This design was run with a modified .lib file in place of the original IHP SG13G2 PDK's. Gate delays, capacitances and power were changed (see the excerpt below), so these are not the results of the original IHP SG13G2. The PDK's .lef, .gds and wire RC files are unchanged.

==> config.mk <==
export PLATFORM = ihp-sg13g2
export DESIGN_NAME = mem_port_arbiter
export DESIGN_NICKNAME = d
export VERILOG_FILES = /design/src/rtl/mem_port_arbiter.sv
export SDC_FILE = /design/constraint.sdc
export NUM_CORES = 1
export LEC_CHECK = 0
export BUFFER_PORTS_ARGS = -buffer_cell sg13g2_buf_2
export CAP_MARGIN = 20
export CORE_MARGIN = 18
export CORE_UTILIZATION = 50
export CTS_BUF_LIST = sg13g2_buf_8 sg13g2_buf_16
export DETAILED_ROUTE_END_ITERATION = 8
export GPL_TIMING_DRIVEN = 0
export LIB_FILES = /design/modified/sg13g2_stdcell_typ_1p20V_25C.lib
export PLACE_DENSITY = 0.8
export REMOVE_ABC_BUFFERS = 1
export SLEW_MARGIN = 10
export SYNTH_ARGS = -nofsm -noshare
export SYNTH_HDL_FRONTEND = slang
export SYNTH_SLANG_ARGS = --single-unit
==> constraint.sdc <==
create_clock -name clk -period 1.71 [get_ports clk]
set_input_delay 0.0855 -clock clk [delete_from_list [all_inputs] [get_ports clk]]
set_output_delay 0.0855 -clock clk [all_outputs]
set_load 0.05 [all_outputs]
==> src/rtl/mem_port_arbiter.sv <==
// mem_port_arbiter: shares one L2 port between I/D miss ports with data priority, bounded I starvation and a conflict counter
module mem_port_arbiter #(
    parameter int DATA_WIDTH   = 128,
    parameter int ADDR_WIDTH   = 16,
    parameter int MAX_D_STREAK = 4
) (
    input  logic                  clk,
    input  logic                  reset,
    input  logic                  imem_cyc,
    input  logic                  imem_stb,
    input  logic                  imem_we,
    input  logic [ADDR_WIDTH-1:0] imem_addr,
    input  logic [DATA_WIDTH-1:0] imem_wdata,
    output logic [DATA_WIDTH-1:0] imem_rdata,
    output logic                  imem_ack,
    input  logic                  dmem_cyc,
    input  logic                  dmem_stb,
    input  logic                  dmem_we,
    input  logic [ADDR_WIDTH-1:0] dmem_addr,
    input  logic [DATA_WIDTH-1:0] dmem_wdata,
    output logic [DATA_WIDTH-1:0] dmem_rdata,
    output logic                  dmem_ack,
    output logic                  l2_cyc,
    output logic                  l2_stb,
    output logic                  l2_we,
    output logic [ADDR_WIDTH-1:0] l2_addr,
    output logic [DATA_WIDTH-1:0] l2_wdata,
    input  logic [DATA_WIDTH-1:0] l2_rdata,
    input  logic                  l2_ack,
    input  logic                  perf_clear,
    output logic [15:0]           conflict_count,
    output logic                  busy
);
    localparam logic [1:0] IDLE = 2'd0, SERVE_I = 2'd1, SERVE_D = 2'd2, DRAIN = 2'd3;
    localparam int SW = $clog2(MAX_D_STREAK + 1);
    localparam logic [SW-1:0] SMAX = SW'(MAX_D_STREAK);
    logic [1:0] state;
    logic [SW-1:0] streak;
    logic lat_we;
    logic [ADDR_WIDTH-1:0] lat_addr;
    logic [DATA_WIDTH-1:0] lat_wdata, i_rd, d_rd;
    logic i_pend, d_pend, grant_i, grant_d, owner_cyc;
    always_comb begin
        i_pend     = imem_cyc & imem_stb;
        d_pend     = dmem_cyc & dmem_stb;
        grant_i    = (state == IDLE) & i_pend & (~d_pend | (streak == SMAX));
        grant_d    = (state == IDLE) & d_pend & ~grant_i;
        owner_cyc  = (state == SERVE_I) ? imem_cyc : dmem_cyc;
        busy       = state != IDLE;
        l2_cyc     = busy;
        l2_stb     = busy;
        l2_we      = busy & lat_we;
        l2_addr    = lat_addr;
        l2_wdata   = lat_wdata;
        imem_ack   = ~reset & l2_ack & (state == SERVE_I);
        dmem_ack   = ~reset & l2_ack & (state == SERVE_D);
        imem_rdata = imem_ack ? l2_rdata : i_rd;
        dmem_rdata = dmem_ack ? l2_rdata : d_rd;
    end
    always_ff @(posedge clk) begin
        if (reset) begin
            state          <= IDLE;
            streak         <= '0;
            conflict_count <= '0;
            lat_we         <= 1'b0;
            lat_addr       <= '0;
            lat_wdata      <= '0;
            i_rd           <= '0;
            d_rd           <= '0;
        end else begin
            if (perf_clear)
                conflict_count <= '0;
            else if (i_pend && d_pend && conflict_count != 16'hFFFF)
                conflict_count <= conflict_count + 16'd1;
            if (imem_ack)
                i_rd <= l2_rdata;
            if (dmem_ack)
                d_rd <= l2_rdata;
            if (grant_i || grant_d) begin
                state     <= grant_i ? SERVE_I : SERVE_D;
                lat_we    <= grant_i ? imem_we : dmem_we;
                lat_addr  <= grant_i ? imem_addr : dmem_addr;
                lat_wdata <= grant_i ? imem_wdata : dmem_wdata;
            end else if (busy && l2_ack)
                state <= IDLE;
            else if (busy && state != DRAIN && !owner_cyc)
                state <= DRAIN;
            if (grant_i)
                streak <= '0;
            else if (grant_d && i_pend && streak != SMAX)
                streak <= streak + 1'b1;
        end
    end
endmodule
==> ihp-sg13g2_excerpts/config.mk <==
# Excerpt of ihp-sg13g2/config.mk
# The design's config.mk overrides what is set with ?=.
export DONT_USE_CELLS += \
sg13g2_lgcp_1 \
sg13g2_sighold \
sg13g2_slgcp_1 \
sg13g2_dfrbp_2
export CORE_MARGIN ?= 17.5
export PLACE_DENSITY ?= 0.65
export MIN_ROUTING_LAYER    ?= Metal2
export MAX_ROUTING_LAYER    ?= Metal5
==> ihp-sg13g2_excerpts/tech.lef <==
# Excerpt of ihp-sg13g2/lef/sg13g2_tech.lef
LAYER Metal2
  TYPE ROUTING ;
  DIRECTION VERTICAL ;
  PITCH 0.48 ;
  WIDTH 0.20 ;
END Metal2
LAYER Metal3
  TYPE ROUTING ;
  DIRECTION HORIZONTAL ;
  PITCH 0.42 ;
  WIDTH 0.20 ;
END Metal3
LAYER Metal4
  TYPE ROUTING ;
  DIRECTION VERTICAL ;
  PITCH 0.48 ;
  WIDTH 0.20 ;
END Metal4
LAYER Metal5
  TYPE ROUTING ;
  DIRECTION HORIZONTAL ;
  PITCH 0.42 ;
  WIDTH 0.20 ;
END Metal5
# Excerpt of ihp-sg13g2/lef/sg13g2_stdcell.lef
SITE CoreSite
  CLASS CORE ;
  SIZE 0.48 BY 3.78 ;
END CoreSite
==> ihp-sg13g2_excerpts/setRC.tcl <==
# Excerpt of ihp-sg13g2/setRC.tcl
# Resistance in kohm and capacitance in pF, per um of wire. Final timing uses extracted values instead.
set_layer_rc -layer Metal2 -resistance 2.53519E-03 -capacitance 1.69121E-04
set_layer_rc -layer Metal3 -resistance 1.54329E-03 -capacitance 1.82832E-04
set_layer_rc -layer Metal4 -resistance 6.31424E-04 -capacitance 1.66454E-04
set_layer_rc -layer Metal5 -resistance 6.84051E-04 -capacitance 8.57431E-05
set_wire_rc -signal -resistance 2.07259E-03 -capacitance 1.73072E-04
set_wire_rc -clock -resistance 2.48603E-03 -capacitance 1.44812E-04
==> ihp-sg13g2_excerpts/modified/cells.lib <==
/* modified .lib (not the original values) */
/* Excerpt of the modified library that the flow read. It holds, for a selection of cell families,
   the type with the most total area after synthesis of the first run. Some cells of the worst setup
   path after layout of the first run are included. Delay tables are given for some arcs of that
   path, cut to the rows and columns near its slews and loads. Where several tables fit an arc's
   edges, the slowest sets its delay; tables that set no delay on this path are left out. Further
   tables are examples, with their first few index points only. Other cells, attributes and tables
   are omitted. */
/* /design/modified/sg13g2_stdcell_typ_1p20V_25C.lib (modified) */
library (sg13g2_stdcell_typ_1p20V_25C) {
  delay_model : table_lookup;
  capacitive_load_unit (1,pf);
  leakage_power_unit : "1pW";
  time_unit : "1ns";
  voltage_unit : "1V";
  input_threshold_pct_fall : 50;
  input_threshold_pct_rise : 50;
  nom_voltage : 1.2;
  output_threshold_pct_fall : 50;
  output_threshold_pct_rise : 50;
  slew_lower_threshold_pct_fall : 20;
  slew_lower_threshold_pct_rise : 20;
  slew_upper_threshold_pct_fall : 80;
  slew_upper_threshold_pct_rise : 80;
  power_lut_template (POWER_7x7ds1) {
    variable_1 : input_transition_time;
    variable_2 : total_output_net_capacitance;
  }
  lu_table_template (TIMING_DELAY_7x7ds1) {
    variable_1 : input_net_transition;
    variable_2 : total_output_net_capacitance;
  }
  power_lut_template (passive_POWER_7x1ds1) {
    variable_1 : input_transition_time;
  }
  cell (sg13g2_a221oi_1) {
    area : 14.5152;
    cell_leakage_power : 82.0851;
    pin (Y) {
      direction : "output";
      function : "!((A1*A2)+(B1*B2)+C1)";
      max_capacitance : 0.3;
      timing () {
        related_pin : "A2";
        timing_sense : negative_unate;
        timing_type : combinational;
        when : "(A1 * !B1 * !B2 * !C1)";
        cell_fall (TIMING_DELAY_7x7ds1) {
          index_1 ("0.0186, 0.0966");
          index_2 ("0.001, 0.0234");
          values ( \
            "0.0894282, 0.25161", \
            "0.143197, 0.312111" \
          );
        }
      }
    }
    pin (A1) {
      direction : "input";
      capacitance : 0.00234357;
      rise_capacitance : 0.00232359;
      fall_capacitance : 0.00236356;
    }
    pin (A2) {
      direction : "input";
      capacitance : 0.00237195;
      rise_capacitance : 0.0024101;
      fall_capacitance : 0.00233381;
    }
    pin (B1) {
      direction : "input";
      capacitance : 0.00231038;
      rise_capacitance : 0.00230381;
      fall_capacitance : 0.00231695;
    }
    pin (B2) {
      direction : "input";
      capacitance : 0.00238627;
      rise_capacitance : 0.00243735;
      fall_capacitance : 0.00233519;
    }
    pin (C1) {
      direction : "input";
      capacitance : 0.00225616;
      rise_capacitance : 0.00231736;
      fall_capacitance : 0.00219496;
    }
  }
  cell (sg13g2_and2_1) {
    area : 9.072;
    cell_leakage_power : 93.5748;
    pin (X) {
      direction : "output";
      function : "(A*B)";
      max_capacitance : 0.3;
      timing () {
        related_pin : "A";
        timing_sense : positive_unate;
        timing_type : combinational;
        cell_rise (TIMING_DELAY_7x7ds1) {
          index_1 ("0.0186, 0.0966, 0.174");
          index_2 ("0.001, 0.0234");
          values ( \
            "0.0636456, 0.129679", \
            "0.0945477, 0.161515", \
            "0.114827, 0.182587" \
          );
        }
      }
      internal_power () {
        related_pin : "B";
        rise_power (POWER_7x7ds1) {
          index_1 ("0.0186, 0.0966, 0.174");
          index_2 ("0.001, 0.0234");
          values ( \
            "0.00969446, 0.0101938", \
            "0.00938861, 0.00983558", \
            "0.00933289, 0.00970548" \
          );
        }
      }
    }
    pin (A) {
      direction : "input";
      capacitance : 0.00274596;
      rise_capacitance : 0.00274792;
      fall_capacitance : 0.002744;
    }
    pin (B) {
      direction : "input";
      capacitance : 0.00273901;
      rise_capacitance : 0.00279666;
      fall_capacitance : 0.00268136;
    }
  }
  cell (sg13g2_buf_1) {
    area : 7.2576;
    cell_leakage_power : 78.3251;
    pin (X) {
      direction : "output";
      function : "A";
      max_capacitance : 0.3;
      timing () {
        related_pin : "A";
        timing_sense : positive_unate;
        timing_type : combinational;
        cell_rise (TIMING_DELAY_7x7ds1) {
          index_1 ("0.0186, 0.0966, 0.174, 0.3294, 0.6408");
          index_2 ("0.001, 0.0234, 0.039, 0.0648, 0.108");
          values ( \
            "0.0457248, 0.10609, 0.14618, 0.212353, 0.322891", \
            "0.0763364, 0.13729, 0.177445, 0.243515, 0.354222", \
            "0.095485, 0.157117, 0.197196, 0.263377, 0.373936", \
            "0.122275, 0.186488, 0.226491, 0.292373, 0.402803", \
            "0.158292, 0.229087, 0.268748, 0.334546, 0.444565" \
          );
        }
      }
    }
    pin (A) {
      direction : "input";
      capacitance : 0.00242183;
      rise_capacitance : 0.00245322;
      fall_capacitance : 0.00239043;
    }
  }
  cell (sg13g2_buf_2) {
    area : 9.072;
    pin (X) {
      direction : "output";
      function : "A";
      max_capacitance : 0.6;
      timing () {
        related_pin : "A";
        timing_sense : positive_unate;
        timing_type : combinational;
        cell_rise (TIMING_DELAY_7x7ds1) {
          index_1 ("0.0186, 0.0966");
          index_2 ("0.001, 0.0468");
          values ( \
            "0.0515828, 0.116106", \
            "0.0860277, 0.151545" \
          );
        }
      }
    }
    pin (A) {
      direction : "input";
      capacitance : 0.00280261;
      rise_capacitance : 0.00284941;
      fall_capacitance : 0.00275581;
    }
  }
  cell (sg13g2_dfrbpq_1) {
    area : 48.9888;
    cell_leakage_power : 342.046;
    pin (Q) {
      direction : "output";
      function : "IQ";
      max_capacitance : 0.3;
      timing () {
        related_pin : "CLK";
        timing_sense : non_unate;
        timing_type : rising_edge;
        cell_rise (TIMING_DELAY_7x7ds1) {
          index_1 ("0.0186, 0.0966, 0.174");
          index_2 ("0.001, 0.0234");
          values ( \
            "0.154749, 0.21934", \
            "0.191944, 0.257105", \
            "0.217356, 0.282398" \
          );
        }
      }
    }
    pin (CLK) {
      direction : "input";
      capacitance : 0.00229883;
      rise_capacitance : 0.00246456;
      fall_capacitance : 0.00210549;
      internal_power () {
        rise_power (passive_POWER_7x1ds1) {
          index_1 ("0.0186, 0.0966");
          values ( \
            "0.0109363, 0.0105539" \
          );
        }
      }
    }
    pin (D) {
      direction : "input";
      capacitance : 0.00117828;
      rise_capacitance : 0.00116991;
      fall_capacitance : 0.00118667;
    }
    pin (RESET_B) {
      direction : "input";
      capacitance : 0.00422193;
      rise_capacitance : 0.00423017;
      fall_capacitance : 0.00421506;
    }
    ff (IQ,IQN) {
      clear : "RESET_B'";
      clocked_on : "CLK";
      next_state : "D";
    }
  }
  cell (sg13g2_inv_1) {
    area : 5.4432;
    cell_leakage_power : 56.7029;
    pin (Y) {
      direction : "output";
      function : "!(A)";
      max_capacitance : 0.3;
      timing () {
        related_pin : "A";
        timing_sense : negative_unate;
        timing_type : combinational;
        cell_rise (TIMING_DELAY_7x7ds1) {
          index_1 ("0.0186, 0.0966, 0.174");
          index_2 ("0.001, 0.0234, 0.039");
          values ( \
            "0.0195365, 0.0806521, 0.12173", \
            "0.0378417, 0.12101, 0.163725", \
            "0.0469863, 0.152978, 0.200675" \
          );
        }
      }
    }
    pin (A) {
      direction : "input";
      capacitance : 0.00338359;
      rise_capacitance : 0.00344466;
      fall_capacitance : 0.00332254;
    }
  }
  cell (sg13g2_mux2_1) {
    area : 18.144;
    cell_leakage_power : 219.242;
    pin (X) {
      direction : "output";
      function : "(!S*A0)+(S*A1)";
      max_capacitance : 0.3;
      timing () {
        related_pin : "A0";
        timing_sense : positive_unate;
        timing_type : combinational;
        cell_rise (TIMING_DELAY_7x7ds1) {
          index_1 ("0.0186, 0.0966");
          index_2 ("0.001, 0.0234");
          values ( \
            "0.0692086, 0.131073", \
            "0.100319, 0.162475" \
          );
        }
      }
      internal_power () {
        related_pin : "S";
        rise_power (POWER_7x7ds1) {
          index_1 ("0.0186, 0.0966");
          index_2 ("0.001, 0.0234, 0.039");
          values ( \
            "0.0119813, 0.0124837, 0.01252", \
            "0.0118608, 0.0123377, 0.0124148" \
          );
        }
      }
    }
    pin (A0) {
      direction : "input";
      capacitance : 0.00272494;
      rise_capacitance : 0.00276655;
      fall_capacitance : 0.00268332;
    }
    pin (A1) {
      direction : "input";
      capacitance : 0.00282692;
      rise_capacitance : 0.00286836;
      fall_capacitance : 0.00278547;
    }
    pin (S) {
      direction : "input";
      capacitance : 0.0049493;
      rise_capacitance : 0.00499466;
      fall_capacitance : 0.00490395;
    }
  }
  cell (sg13g2_nand3_1) {
    area : 9.072;
    cell_leakage_power : 55.7983;
    pin (Y) {
      direction : "output";
      function : "!(A*B*C)";
      max_capacitance : 0.3;
      timing () {
        related_pin : "A";
        timing_sense : negative_unate;
        timing_type : combinational;
        cell_rise (TIMING_DELAY_7x7ds1) {
          index_1 ("0.0186, 0.0966");
          index_2 ("0.001, 0.0234");
          values ( \
            "0.028949, 0.101008", \
            "0.0557024, 0.149576" \
          );
        }
      }
    }
    pin (A) {
      direction : "input";
      capacitance : 0.00259179;
      rise_capacitance : 0.00262417;
      fall_capacitance : 0.00255942;
    }
    pin (B) {
      direction : "input";
      capacitance : 0.00270854;
      rise_capacitance : 0.00280342;
      fall_capacitance : 0.00261366;
    }
    pin (C) {
      direction : "input";
      capacitance : 0.00268125;
      rise_capacitance : 0.00279023;
      fall_capacitance : 0.00257228;
    }
  }
  cell (sg13g2_nor2_1) {
    area : 7.2576;
    cell_leakage_power : 56.388;
    pin (Y) {
      direction : "output";
      function : "!(A+B)";
      max_capacitance : 0.3;
      timing () {
        related_pin : "A";
        timing_sense : negative_unate;
        timing_type : combinational;
        cell_rise (TIMING_DELAY_7x7ds1) {
          index_1 ("0.0186, 0.0966");
          index_2 ("0.001, 0.0234");
          values ( \
            "0.0436258, 0.179834", \
            "0.068235, 0.212202" \
          );
        }
      }
    }
    pin (A) {
      direction : "input";
      capacitance : 0.00319271;
      rise_capacitance : 0.00316279;
      fall_capacitance : 0.00322264;
    }
    pin (B) {
      direction : "input";
      capacitance : 0.00306501;
      rise_capacitance : 0.00314241;
      fall_capacitance : 0.00298761;
    }
  }
  cell (sg13g2_o21ai_1) {
    area : 9.072;
    cell_leakage_power : 89.9144;
    pin (Y) {
      direction : "output";
      function : "!((A1+A2)*B1)";
      max_capacitance : 0.3;
      timing () {
        related_pin : "A2";
        timing_sense : negative_unate;
        timing_type : combinational;
        cell_rise (TIMING_DELAY_7x7ds1) {
          index_1 ("0.0966, 0.174");
          index_2 ("0.001, 0.0234");
          values ( \
            "0.0975661, 0.279711", \
            "0.120482, 0.318342" \
          );
        }
      }
    }
    pin (A1) {
      direction : "input";
      capacitance : 0.00337155;
      rise_capacitance : 0.00346418;
      fall_capacitance : 0.00327892;
    }
    pin (A2) {
      direction : "input";
      capacitance : 0.0033406;
      rise_capacitance : 0.00352754;
      fall_capacitance : 0.00315366;
    }
    pin (B1) {
      direction : "input";
      capacitance : 0.00320963;
      rise_capacitance : 0.00329962;
      fall_capacitance : 0.00311964;
    }
  }
  cell (sg13g2_or4_1) {
    area : 14.5152;
    cell_leakage_power : 62.0545;
    pin (X) {
      direction : "output";
      function : "(A+B+C+D)";
      max_capacitance : 0.3;
      timing () {
        related_pin : "A";
        timing_sense : positive_unate;
        timing_type : combinational;
        cell_rise (TIMING_DELAY_7x7ds1) {
          index_1 ("0.0186, 0.0966");
          index_2 ("0.001, 0.0234");
          values ( \
            "0.104027, 0.211274", \
            "0.17037, 0.277382" \
          );
        }
      }
    }
    pin (A) {
      direction : "input";
      capacitance : 0.00274312;
      rise_capacitance : 0.00275708;
      fall_capacitance : 0.00272916;
    }
    pin (B) {
      direction : "input";
      capacitance : 0.00264698;
      rise_capacitance : 0.00268419;
      fall_capacitance : 0.00260978;
    }
    pin (C) {
      direction : "input";
      capacitance : 0.00261225;
      rise_capacitance : 0.00266629;
      fall_capacitance : 0.00255823;
    }
    pin (D) {
      direction : "input";
      capacitance : 0.00252523;
      rise_capacitance : 0.00263576;
      fall_capacitance : 0.00241469;
    }
  }
  cell (sg13g2_tiehi) {
    area : 7.2576;
    cell_leakage_power : 49.9368;
    pin (L_HI) {
      direction : "output";
      function : "1";
    }
  }
  cell (sg13g2_xnor2_1) {
    area : 14.5152;
    cell_leakage_power : 136.337;
    pin (Y) {
      direction : "output";
      function : "!(A^B)";
      max_capacitance : 0.3;
      timing () {
        related_pin : "A";
        timing_sense : non_unate;
        timing_type : combinational;
        cell_rise (TIMING_DELAY_7x7ds1) {
          index_1 ("0.0186, 0.0966");
          index_2 ("0.001, 0.0234, 0.039");
          values ( \
            "0.0522203, 0.178958, 0.265293", \
            "0.0786603, 0.20984, 0.296524" \
          );
        }
      }
    }
    pin (A) {
      direction : "input";
      capacitance : 0.00500339;
      rise_capacitance : 0.00503293;
      fall_capacitance : 0.00497385;
    }
    pin (B) {
      direction : "input";
      capacitance : 0.0045286;
      rise_capacitance : 0.00454755;
      fall_capacitance : 0.00450964;
    }
  }
}
Results with the modified .lib:
### Yosys cells after proc, flatten, opt, wreduce, memory -nomap -nowiden

Cells that the tools add are included.
W data, S select, Z words.

* bits in registers: 422
* bits of input ports: 426
* output and inout port bits: 422
* word-level logic and storage cells: 54

* add/subtract/negate cells: 2
* eq/ne operators: 6
* multiplexer cells: 10
* bitwise gates (word level): 14
* reduce and logical (&&, ||, !) cells: 14

Operators with widths (number)
* $mux W128: 3
* $add A16 B1 Y16 const B: 1
* $mux W16: 1
* $ne A16 B16 Y1 const B: 1
* $and A1 B1 Y1: 10
* $mux W2: 4
* $logic_and A1 B1 Y1: 7
* $reduce_or A2 Y1: 2
* $add A3 B1 Y3 const B: 1
* $eq A3 B3 Y1 const B: 1
* $ne A3 B3 Y1 const B: 1
* $not A1 Y1: 3
* $reduce_bool A3 Y1: 1
* $eq A2 B1 Y1 const B: 1
* $eq A2 B2 Y1 const B: 1
* $logic_not A2 Y1: 1
* $mux W1: 2
* $ne A2 B2 Y1 const B: 1
* $reduce_bool A2 Y1: 1
* $logic_not A1 Y1: 1
* $logic_or A1 B1 Y1: 1
* $or A1 B1 Y1: 1

### Depth between registers and ports, before layout

Gate-level depths: netlist of the first run.

* depth in word-level cells: 8
* depth in mapped cells: 10
* gate-level depth less buffers: 4

### Least setup slack after synthesis of the first run

No wires, ideal clock.

* path type: reg-to-reg
* start: register conflict_count[1]
* end: register conflict_count[13]
* data arrival time: 1.229 ns
* data required time: 1.557 ns
* setup slack: 0.328 ns
* cell stages (with the launch flop): 7
* buffers on the path: 2
* clock period less this slack: 1.382 ns
* cell sequence: dfrbpq_1 buf_16 nand4_1 buf_4 nor4_2 nand3_1 a221oi_1

* word-level cells in the longest chain between the ends: 2
* elaborated cells between the ends (all ways): 3
* those cells by class: add/sub: 1; eq/ne: 1; reduce/logical: 1

Ends and longest elaborated chain
* start: declaration: RTL line 31 `output logic [15:0] conflict_count,`
* start signal: assignment: RTL line 74 `conflict_count <= conflict_count + 16'd1;`
* branches (longest 2 deep; another with $add A16 B1 Y16)

Parallel ways; which one is timed is not known.
A chain may end at the register's enable or synchronous reset.

### Worst setup path in the final report of the first run

* start: input imem_cyc
* end: register lat_wdata[85], in the netlist l2_wdata[85]

* word-level cells in the longest chain between the ends: 6
* elaborated cells between the ends (all ways): 7
* those cells by class: mux: 1; bitwise: 5; reduce/logical: 1

Ends and longest elaborated chain
* start: declaration: RTL line 9 `input logic imem_cyc,`
* $and A1 B1 Y1 (*): RTL line 44 `i_pend = imem_cyc & imem_stb;`
* $and A1 B1 Y1 (*) (2 in a row): RTL line 46 `grant_i = (state == IDLE) & i_pend & (~d_pend | (streak == SMAX));`
* $not A1 Y1: RTL line 47 `grant_d = (state == IDLE) & d_pend & ~grant_i;`
* $and A1 B1 Y1: RTL line 47
* $logic_or A1 B1 Y1: RTL line 79 `if (grant_i || grant_d) begin`
* end signal: assignment: RTL line 83 `lat_wdata <= grant_i ? imem_wdata : dmem_wdata;`
* end: declaration: RTL line 41 `logic [DATA_WIDTH-1:0] lat_wdata, i_rd, d_rd;`

Every way passes the cells marked *; elsewhere a longest branch is shown, timed or not.

### Use of the excerpt's cells after synthesis of the first run

Instances and area
* dfrbpq_1: number 422, area of all instances 20673.3 sq um
* mux2_1: number 257, area of all instances 4663.0 sq um
* and2_1: number 411, area of all instances 3728.6 sq um
* a221oi_1: number 146, area of all instances 2119.2 sq um
* o21ai_1: number 159, area of all instances 1442.4 sq um
* nand3_1: number 158, area of all instances 1433.4 sq um
* buf_1: number 153, area of all instances 1110.4 sq um
* inv_1: number 155, area of all instances 843.7 sq um
* buf_2: number 77, area of all instances 698.5 sq um
* nor2_1: number 9, area of all instances 65.3 sq um
* or4_1: number 3, area of all instances 43.5 sq um
* xnor2_1: number 1, area of all instances 14.5 sq um
* tiehi: number 1, area of all instances 7.3 sq um
* types not in the excerpt (17): number 368, area of all instances 4116.9 sq um
* total: number 2320, area of all instances 40960.1 sq um

### Worst setup path after layout of the first run, arc by arc

Extracted parasitics: loads include the wires, and delays are computed at the effective capacitance, not at the whole load.

* path type: input-to-reg
* arrival at the input port: 0.0855 ns

Arc by arc
* buf_2: pins A->X, edges rise->rise, input wire delay 0.0001 ns, input slew 0.0003 ns, fanout 4, output load 0.0220 pF, cell delay 0.0729 ns, arrival at the output 0.1585 ns
* and2_1: pins A->X, edges rise->rise, input wire delay 0.0002 ns, input slew 0.0497 ns, fanout 1, output load 0.0047 pF, cell delay 0.0869 ns, arrival at the output 0.2456 ns
* buf_1: pins A->X, edges rise->rise, input wire delay 0.0000 ns, input slew 0.0316 ns, fanout 5, output load 0.0409 pF, cell delay 0.1559 ns, arrival at the output 0.4016 ns
* buf_1: pins A->X, edges rise->rise, input wire delay 0.0005 ns, input slew 0.1580 ns, fanout 8, output load 0.0625 pF, cell delay 0.2520 ns, arrival at the output 0.6541 ns
* buf_1: pins A->X, edges rise->rise, input wire delay 0.0027 ns, input slew 0.2380 ns, fanout 4, output load 0.0248 pF, cell delay 0.1725 ns, arrival at the output 0.8293 ns
* buf_1: pins A->X, edges rise->rise, input wire delay 0.0002 ns, input slew 0.0996 ns, fanout 4, output load 0.0228 pF, cell delay 0.1362 ns, arrival at the output 0.9656 ns
* buf_1: pins A->X, edges rise->rise, input wire delay 0.0006 ns, input slew 0.0922 ns, fanout 8, output load 0.0438 pF, cell delay 0.1878 ns, arrival at the output 1.1541 ns
* buf_1: pins A->X, edges rise->rise, input wire delay 0.0004 ns, input slew 0.1687 ns, fanout 8, output load 0.0327 pF, cell delay 0.1795 ns, arrival at the output 1.3339 ns
* and3_1: pins C->X, edges rise->rise, input wire delay 0.0004 ns, input slew 0.1283 ns, fanout 1, output load 0.0040 pF, cell delay 0.1449 ns, arrival at the output 1.4792 ns
* a221oi_1: pins A2->Y, edges rise->fall, input wire delay 0.0000 ns, input slew 0.0350 ns, fanout 1, output load 0.0045 pF, cell delay 0.1263 ns, arrival at the output 1.6055 ns
* o21ai_1: pins A2->Y, edges fall->rise, input wire delay 0.0000 ns, input slew 0.1603 ns, fanout 1, output load 0.0065 pF, cell delay 0.1643 ns, arrival at the output 1.7698 ns

* data arrival time: 1.7699 ns
* data required time: 1.8323 ns
* setup slack: 0.0624 ns

Results with the modified .lib:
==> results of run 1 <==
[critical path, cell delays in order]
cell and delay [ps]:
buf_2 70, and2_1 90, buf_1 160, buf_1 250
buf_1 170, buf_1 140, buf_1 190, buf_1 180
and3_1 140, a221oi_1 130, o21ai_1 160
[cells in the mapped netlist (all sizes together), types with 5 or more instances]
library cell / number / share of area
a21oi: 159 / 0.035
a221oi: 146 / 0.052
and2: 411 / 0.091
and3: 147 / 0.046
and4: 5 / 0.0018
buf: 248 / 0.052
dfrbpq: 422 / 0.50
inv: 155 / 0.021
mux2: 257 / 0.11
nand2: 9 / 0.0016
nand3: 158 / 0.035
nand4: 8 / 0.0021
nor2: 9 / 0.0016
o21ai: 159 / 0.035
[how the worst max path moves through the flow]
stage | slack (ps) | end
finish | 60 | l2_wdata[85]
CTS | 0.006 | l2_wdata[117]
global route | -10 | imem_rdata[74]
global placement | -21970 | l2_wdata[6]
detailed placement | -670 | l2_addr[0]
floorplan | -11480 | l2_addr[0]
[layer usage]
layer / vias up / part of all wire / GRT usage
Metal1: 10900 / - / -
Metal2: 10400 / 0.45 / 0.348
Metal3: 1086 / 0.48 / 0.261
Metal4: 34 / 0.067 / 0.0147
Metal5: - / 0.0030 / 0.000597
[cell type report]
| class | instances | area share |
|---|---|---|
| inverter | 155 | 0.0151 |
| tie | 422 | 0.0549 |
| clock buffer | 65 | 0.0528 |
| clock inverter | 1 | 0.0000976 |
| sequential | 422 | 0.371 |
| timing repair buffer | 1216 | 0.196 |
| multi-input combinational | 1494 | 0.310 |
[repair_timing]
action	4_1_cts	5_1_grt
setup buffers	6	5
gates cloned	0	0
gates resized for setup	78	96
hold buffers	1	0
pin swaps	4	11
hold endpoints to repair	3	0
endpoints found under the setup margin	468	291
[kinds of logic (layout without fill, tap and decap cells)]
family                    after synthesis  after routing
and+or+nand+nor                       771            771
AOI/OAI and AO/OA                     464            464
DFF                                   422            422
buffers and inverters                 403           1437
muxes                                 257            257
xor gates and xnor gates                2              2
other                                   1            422
[layout by cell type, fill, tap and decap left out, types with 4 or more instances in the layout]
master and instances:
a21oi_1 159, a221oi_1 146, and2_1 411, and3_1 147, and4_1 5, buf_1 265
buf_16 65, buf_2 884, buf_4 61, buf_8 5, dfrbpq_1 420, inv_1 156
mux2_1 256, nand2_1 9, nand3_1 158, nand4_1 8, nor2_1 9, nor2b_1 4
nor3_1 4, o21ai_1 159, tiehi 422
[through the flow]
step / util / total power [mW] / setup TNS [ps] / instances / hold WS, ps
6_report: 0.689 / 26.0 / 0 / 3775 / 83.1
5_1_grt: 0.689 / 26.6 / -13.3 / 3775 / 25.4
4_1_cts: 0.684 / 25.9 / 0 / 3772 / 23.1
3_5_place_dp: 0.645 / 17.5 / -134240 / 3703 / 287
3_3_place_gp: 0.612 / 17.9 / - / 3340 / 282
2_1_floorplan: - / 16.4 / -6376870 / 2493 / 149
[power groups by stage]
stage | Clock, mW | Sequential, mW | Combinational [mW]
6_report | 8.48 | 13.9 | 3.60
5_1_grt | 8.82 | 14.0 | 3.82
4_1_cts | 8.45 | 13.9 | 3.49
3_5_place_dp | 0 | 14.0 | 3.44
3_3_place_gp | 0 | 14.0 | 3.92
2_1_floorplan | 0 | 14.5 | 1.95
[sequential cells by signal, indices dropped and copies added (netlist names)]
signal,cells
i_rd,128
streak,3
conflict_count,16
l2_addr,16
l2_wdata,128
lat_we,1
d_rd,128
state,2
==> key figures, run 1 <==
STA
  – Endpoints failing setup: 0
  – Max-slew headroom: 0.848
  – Max-slew violation count: 0
  – Max Clk Rate: about 610 MHz
  – Final hold vios: 0
  – Final worst-path cycle share: 0.963
  – Max-fanout violation count: 0
  – Setup slack after layout: 62.4 ps
  – Setup Skew: between 8 and 9 ps
  – Tmin final: 1650 ps
  – Worst Tran Pin Value: about 380 ps

Routing
  – Mean routed wirelength per cell: approximately 34 um
  – Number of DRC markers in iteration 0: 1755
  – Metal3 wire length: just over 60000 um
  – Routed Antenna Nets: 0
  – WL final: ~130000 um
  – Via count: 22400
  – Via-to-Cell Ratio: between 5 and 6
  – DRC viols: 0
  – Length of routed wiring on Metal2: between 50000 and 60000 um
  – Metal4 Routed Length: 8640 um
  – Router iterations before antenna repair: 5

Clocking
  – H-tree levels: 3
  – Root buf cell: buf_16
  – Inserted Clock Buffers: 62
  – Worst skew pair latency: about 270 ps
  – CTS tree: built
  – Clk buf depth: 3
  – Clock sinks: roughly 420
  – Clk pin slew, worst setup/hold paths: roughly 20 ps

Floorplan
  – Die Wd: about 320 um
  – Row cnt: 75
  – Initial Utilization: 0.506
  – Core area: between 80000 and 90000 sq um
  – IO Pins: ~850
  – Area of the die: about 100000 sq um
  – Die Height: 322 um
  – Taps Inserted: 0

Pwr
  – Leakage: approximately 1600 nW
  – Part of the power in registers: 0.535
  – Pwr per Cell Area: ~470 nW/um^2
  – Combinational share of power: 0.139
  – Internal: around 21 mW
  – Maximum vdd drop: approximately 0.0082 V
  – Switch share: 0.206
  – Clk network pwr share: 0.326
  – P_sw: ~5.4 mW

Logic synthesis
  – Syn_area_per_cell: between 15 and 20 sq um
  – Seq cells post-synth: roughly 420
  – Multiplexer share of the synthesized area: 0.114
  – Share of the yosys chip area belonging to registers: 0.505
  – Simple-gate share of the synthesized area: 0.185
  – Mapped Cells: 2320
  – Ys Warns: 1
  – Most common flop cell mapped by yosys: dfrbpq_1
  – Synthesized area: between 40000 and 50000 sq um
  – Complex-gate fraction of the synthesized area: 0.122
  – Netlist cell types: 30
  – Xor/xnor share of the synthesized area: 0.000709
  – Largest family of logic cells by synthesized area: simple AND/OR/NAND/NOR gates

Global route
  – Grt ovf: 0
  – Number of global-route vias before repair: roughly 22000
  – GRT Overall Usage: 0.154
  – First-pass GRT wire length: about 180000 um
  – Largest net degree at the start of global routing: 9
  – Initial antenna violation count: 0

Place
  – Port Buffers: 847
  – Pre-CTS setup slack: -670 ps
  – DP Area: 52200 sq um
  – Placer Congestion: between 0.6 and 0.7
  – Hpwl dp: about 100000 um

Worst setup path
  – R2R Setup Slk: ~110 ps
  – Number of cells on the worst reg-to-reg path: 10
  – Critical Path Sink Type: register
  – Worst setup SP type: input pin
  – Crit path required time: ~1800 ps
  – CP Class: input pin to register
  – Worst r2r dst: l2_wdata[85]
  – CP arrival: roughly 1800 ps
  – Critical Path Fanout Max: 8
  – CP startpoint: imem_cyc
  – FF-to-FF Start: state[1]

Worst hold path
  – Min-Delay Endpoint: state[1]
  – Worst hold path type: input pin to register
  – Hold Crit Start: l2_ack
  – Hold Crit Depth: 3

Final layout
  – Multi-input gate area: approximately 17000 sq um
  – Fill cells: 3777
  – Share of layout cells above drive strength 1: 0.270
  – Area Growth Syn to Fin: 36.2%
  – Final #Nets: 4199
  – Register area: around 21000 sq um
  – Ant diodes: 0
  – Design area: ~56000 sq um

Run status
  – Status: finished, final reports clean

Run
  – Max cap viols: 0
(Power assumes the default switching activity.)
==> run 2: changes to the inputs <==
CAP_MARGIN = not set   (was 20)
CORE_UTILIZATION = 40   (was 50)
PLACE_DENSITY = 0.66   (was 0.8)
Results with the modified .lib:
==> run 2 against run 1 <==
Effect of this change: final cell count grew 0.19%; register-to-register slack lost 70 ps; clock power increased by 1%; largest cell class unchanged; worst setup slack lost 27 ps; highest routed layer unchanged.
==> key figures, run 2 (synthesis results as in run 1) <==
Floorplan
  – Area of the die: 127000 sq um
  – Taps Inserted: 0
  – IO Pins: 848
  – Die Height: ~360 um
  – Core area: between 100000 and 150000 sq um
  – Initial Utilization: 0.404
  – Row cnt: 84
  – Die Wd: between 300 and 400 um

Routing
  – Number of DRC markers in iteration 0: approximately 1300
  – Mean routed wirelength per cell: 36.8 um
  – Via-to-Cell Ratio: ~5.6
  – DRC viols: 0
  – Router iterations before antenna repair: 5
  – Via count: 21300
  – Routed Antenna Nets: 0
  – WL final: between 100000 and 150000 um

Clocking
  – Root buf cell: buf_16
  – CTS tree: built
  – Clock sinks: ~420
  – H-tree levels: 3
  – Inserted Clock Buffers: 62
  – Clk buf depth: 3
  – Worst skew pair latency: about 270 ps
  – Clk pin slew, worst setup/hold paths: around 30 ps

Global route
  – Largest net degree at the start of global routing: 9
  – GR peak layer: Metal3
  – GRT Overall Usage: 0.137
  – Metal4 GRT Util: 0.00177
  – Metal2 Track Usage GR: 0.256
  – First-pass GRT wire length: ~190000 um
  – Initial antenna violation count: 0
  – Metal3 track demand over resource: 0.286
  – Number of global-route vias before repair: approximately 22000
  – Grt ovf: 0

STA
  – Max-slew headroom: 0.719
  – Setup_tns: 0 ps
  – Final hold vios: 0
  – Worst Tran Pin Value: between 700 and 800 ps
  – Max Clk Rate: 597 MHz
  – Tmin final: roughly 1700 ps
  – Setup Skew: roughly 11 ps
  – Max-slew violation count: 0
  – Max-fanout violation count: 0
  – Final worst-path cycle share: 0.979
  – RSZ-0062 raised after global routing: yes
  – Endpoints failing setup: 0

Worst setup path
  – Worst setup SP type: register
  – Critical path, cell by cell: nor2_2, buf_8, buf_2, buf_8, buf_4, buf_4, and3_1, a221oi_1, o21ai_1
  – CP Class: register to register
  – Critical path buffers and inverters: 5
  – Critical Path Sink Type: register
  – CP max-delay cell: a221oi_1
  – Crit path required time: roughly 1800 ps
  – CP peak stage delay: a little over 600 ps
  – CP arrival: 1800 ps
  – Critical Path Fanout Max: 8
  – CP top delay family: compound AO/OA/AOI/OAI gates

Pwr
  – Leakage: 2620 nW
  – Pwr per Cell Area: around 470 nW/um^2
  – Switch share: 0.211
  – Part of the power in registers: 0.532
  – Clk network pwr share: 0.327
  – Internal: between 20 and 25 mW
  – Combinational share of power: 0.141
  – Maximum vdd drop: roughly 0.009 V
  – P_sw: about 5.5 mW

Final layout
  – Ant diodes: 0
  – Final #Nets: around 4200
  – Multi-input gate area: between 15000 and 20000 sq um
  – Most frequent cells in the layout: buf_2, tiehi, dfrbpq_1
  – Design area: roughly 56000 sq um
  – Most common cell after layout, fill and taps aside: buf_2
  – Share of layout cells above drive strength 1: 0.269
  – Fill cells: roughly 5600
  – Register area: between 20000 and 25000 sq um
  – Layout Utilization: 0.553
  – Area Growth Syn to Fin: 37.0%

Place
  – Hpwl dp: approximately 120000 um
  – Placer Congestion: between 0.6 and 0.7
  – Port Buffers: between 800 and 900
  – DP Area: 52200 sq um

Run
  – Max cap viols: 0

Worst hold path
  – Worst hold path type: input pin to register

Run status
  – Status: finished, final reports clean
[run 2: power groups by stage]
stage          Sequential (mW)  Combinational (mW)  Clock (mW)
4_1_cts                   13.9                3.56        8.55
5_1_grt                   14.0                3.92        8.92
3_5_place_dp              14.0                3.50           0
3_3_place_gp              14.0                4.01           0
6_report                  13.9                3.70        8.57
2_1_floorplan             14.5                1.95           0
[run 2: worst paths after layout]
check | from | to | slack (ps) | cells past startpoint
setup / recovery | state[1] | l2_wdata[89] | 40 | 9
hold / removal | l2_ack | state[1] | 60 | 3
setup reg to reg | state[1] | l2_wdata[89] | 40 | 9
hold reg to reg | l2_addr[10] | l2_addr[10] | 290 | 2
[run 2: what timing repair did]
item / in CTS / in global routing
setup endpoints to repair: 550 / 274
hold endpoints to repair: 3 / 15
pin swaps: 8 / 5
setup buffers: 8 / 5
hold buffers: 1 / 12
resized for setup: 100 / 92
[run 2: metal layers]
layer	up-vias	wire, um
Metal5	-	207
Metal4	10	3710
Metal3	531	81300
Metal2	9860	54100
Metal1	10900	-
[run 2: cell type report]
type,instances,share of cell area
multi-input cells,1494,0.309
clock buffers,65,0.0525
clock inverters,1,0.0000970
inverters,155,0.0151
flip-flops and latches,422,0.369
tie cells,422,0.0546
repair buffers,1223,0.200
[run 2: through the flow]
stage	hold WS (ps)	cells	setup WS, ps	total power [mW]
after global placement	281	3340	-23570	18.0
after floorplan	149	2493	-11480	16.4
after global routing	0.191	3782	-44.0	26.8
after CTS	6.02	3765	2.46	26.1
final	61.6	3782	35.7	26.2
after detailed placement	288	3700	-1290	17.5
[run 2: worst reg2reg max path: cells and delay by family (launching register included)]
kind	cells	stage delay, ps
AOI/OAI and AO/OA	2	740
buffers and inverters	5	430
DFF	1	210
and+or+nand+nor	2	150
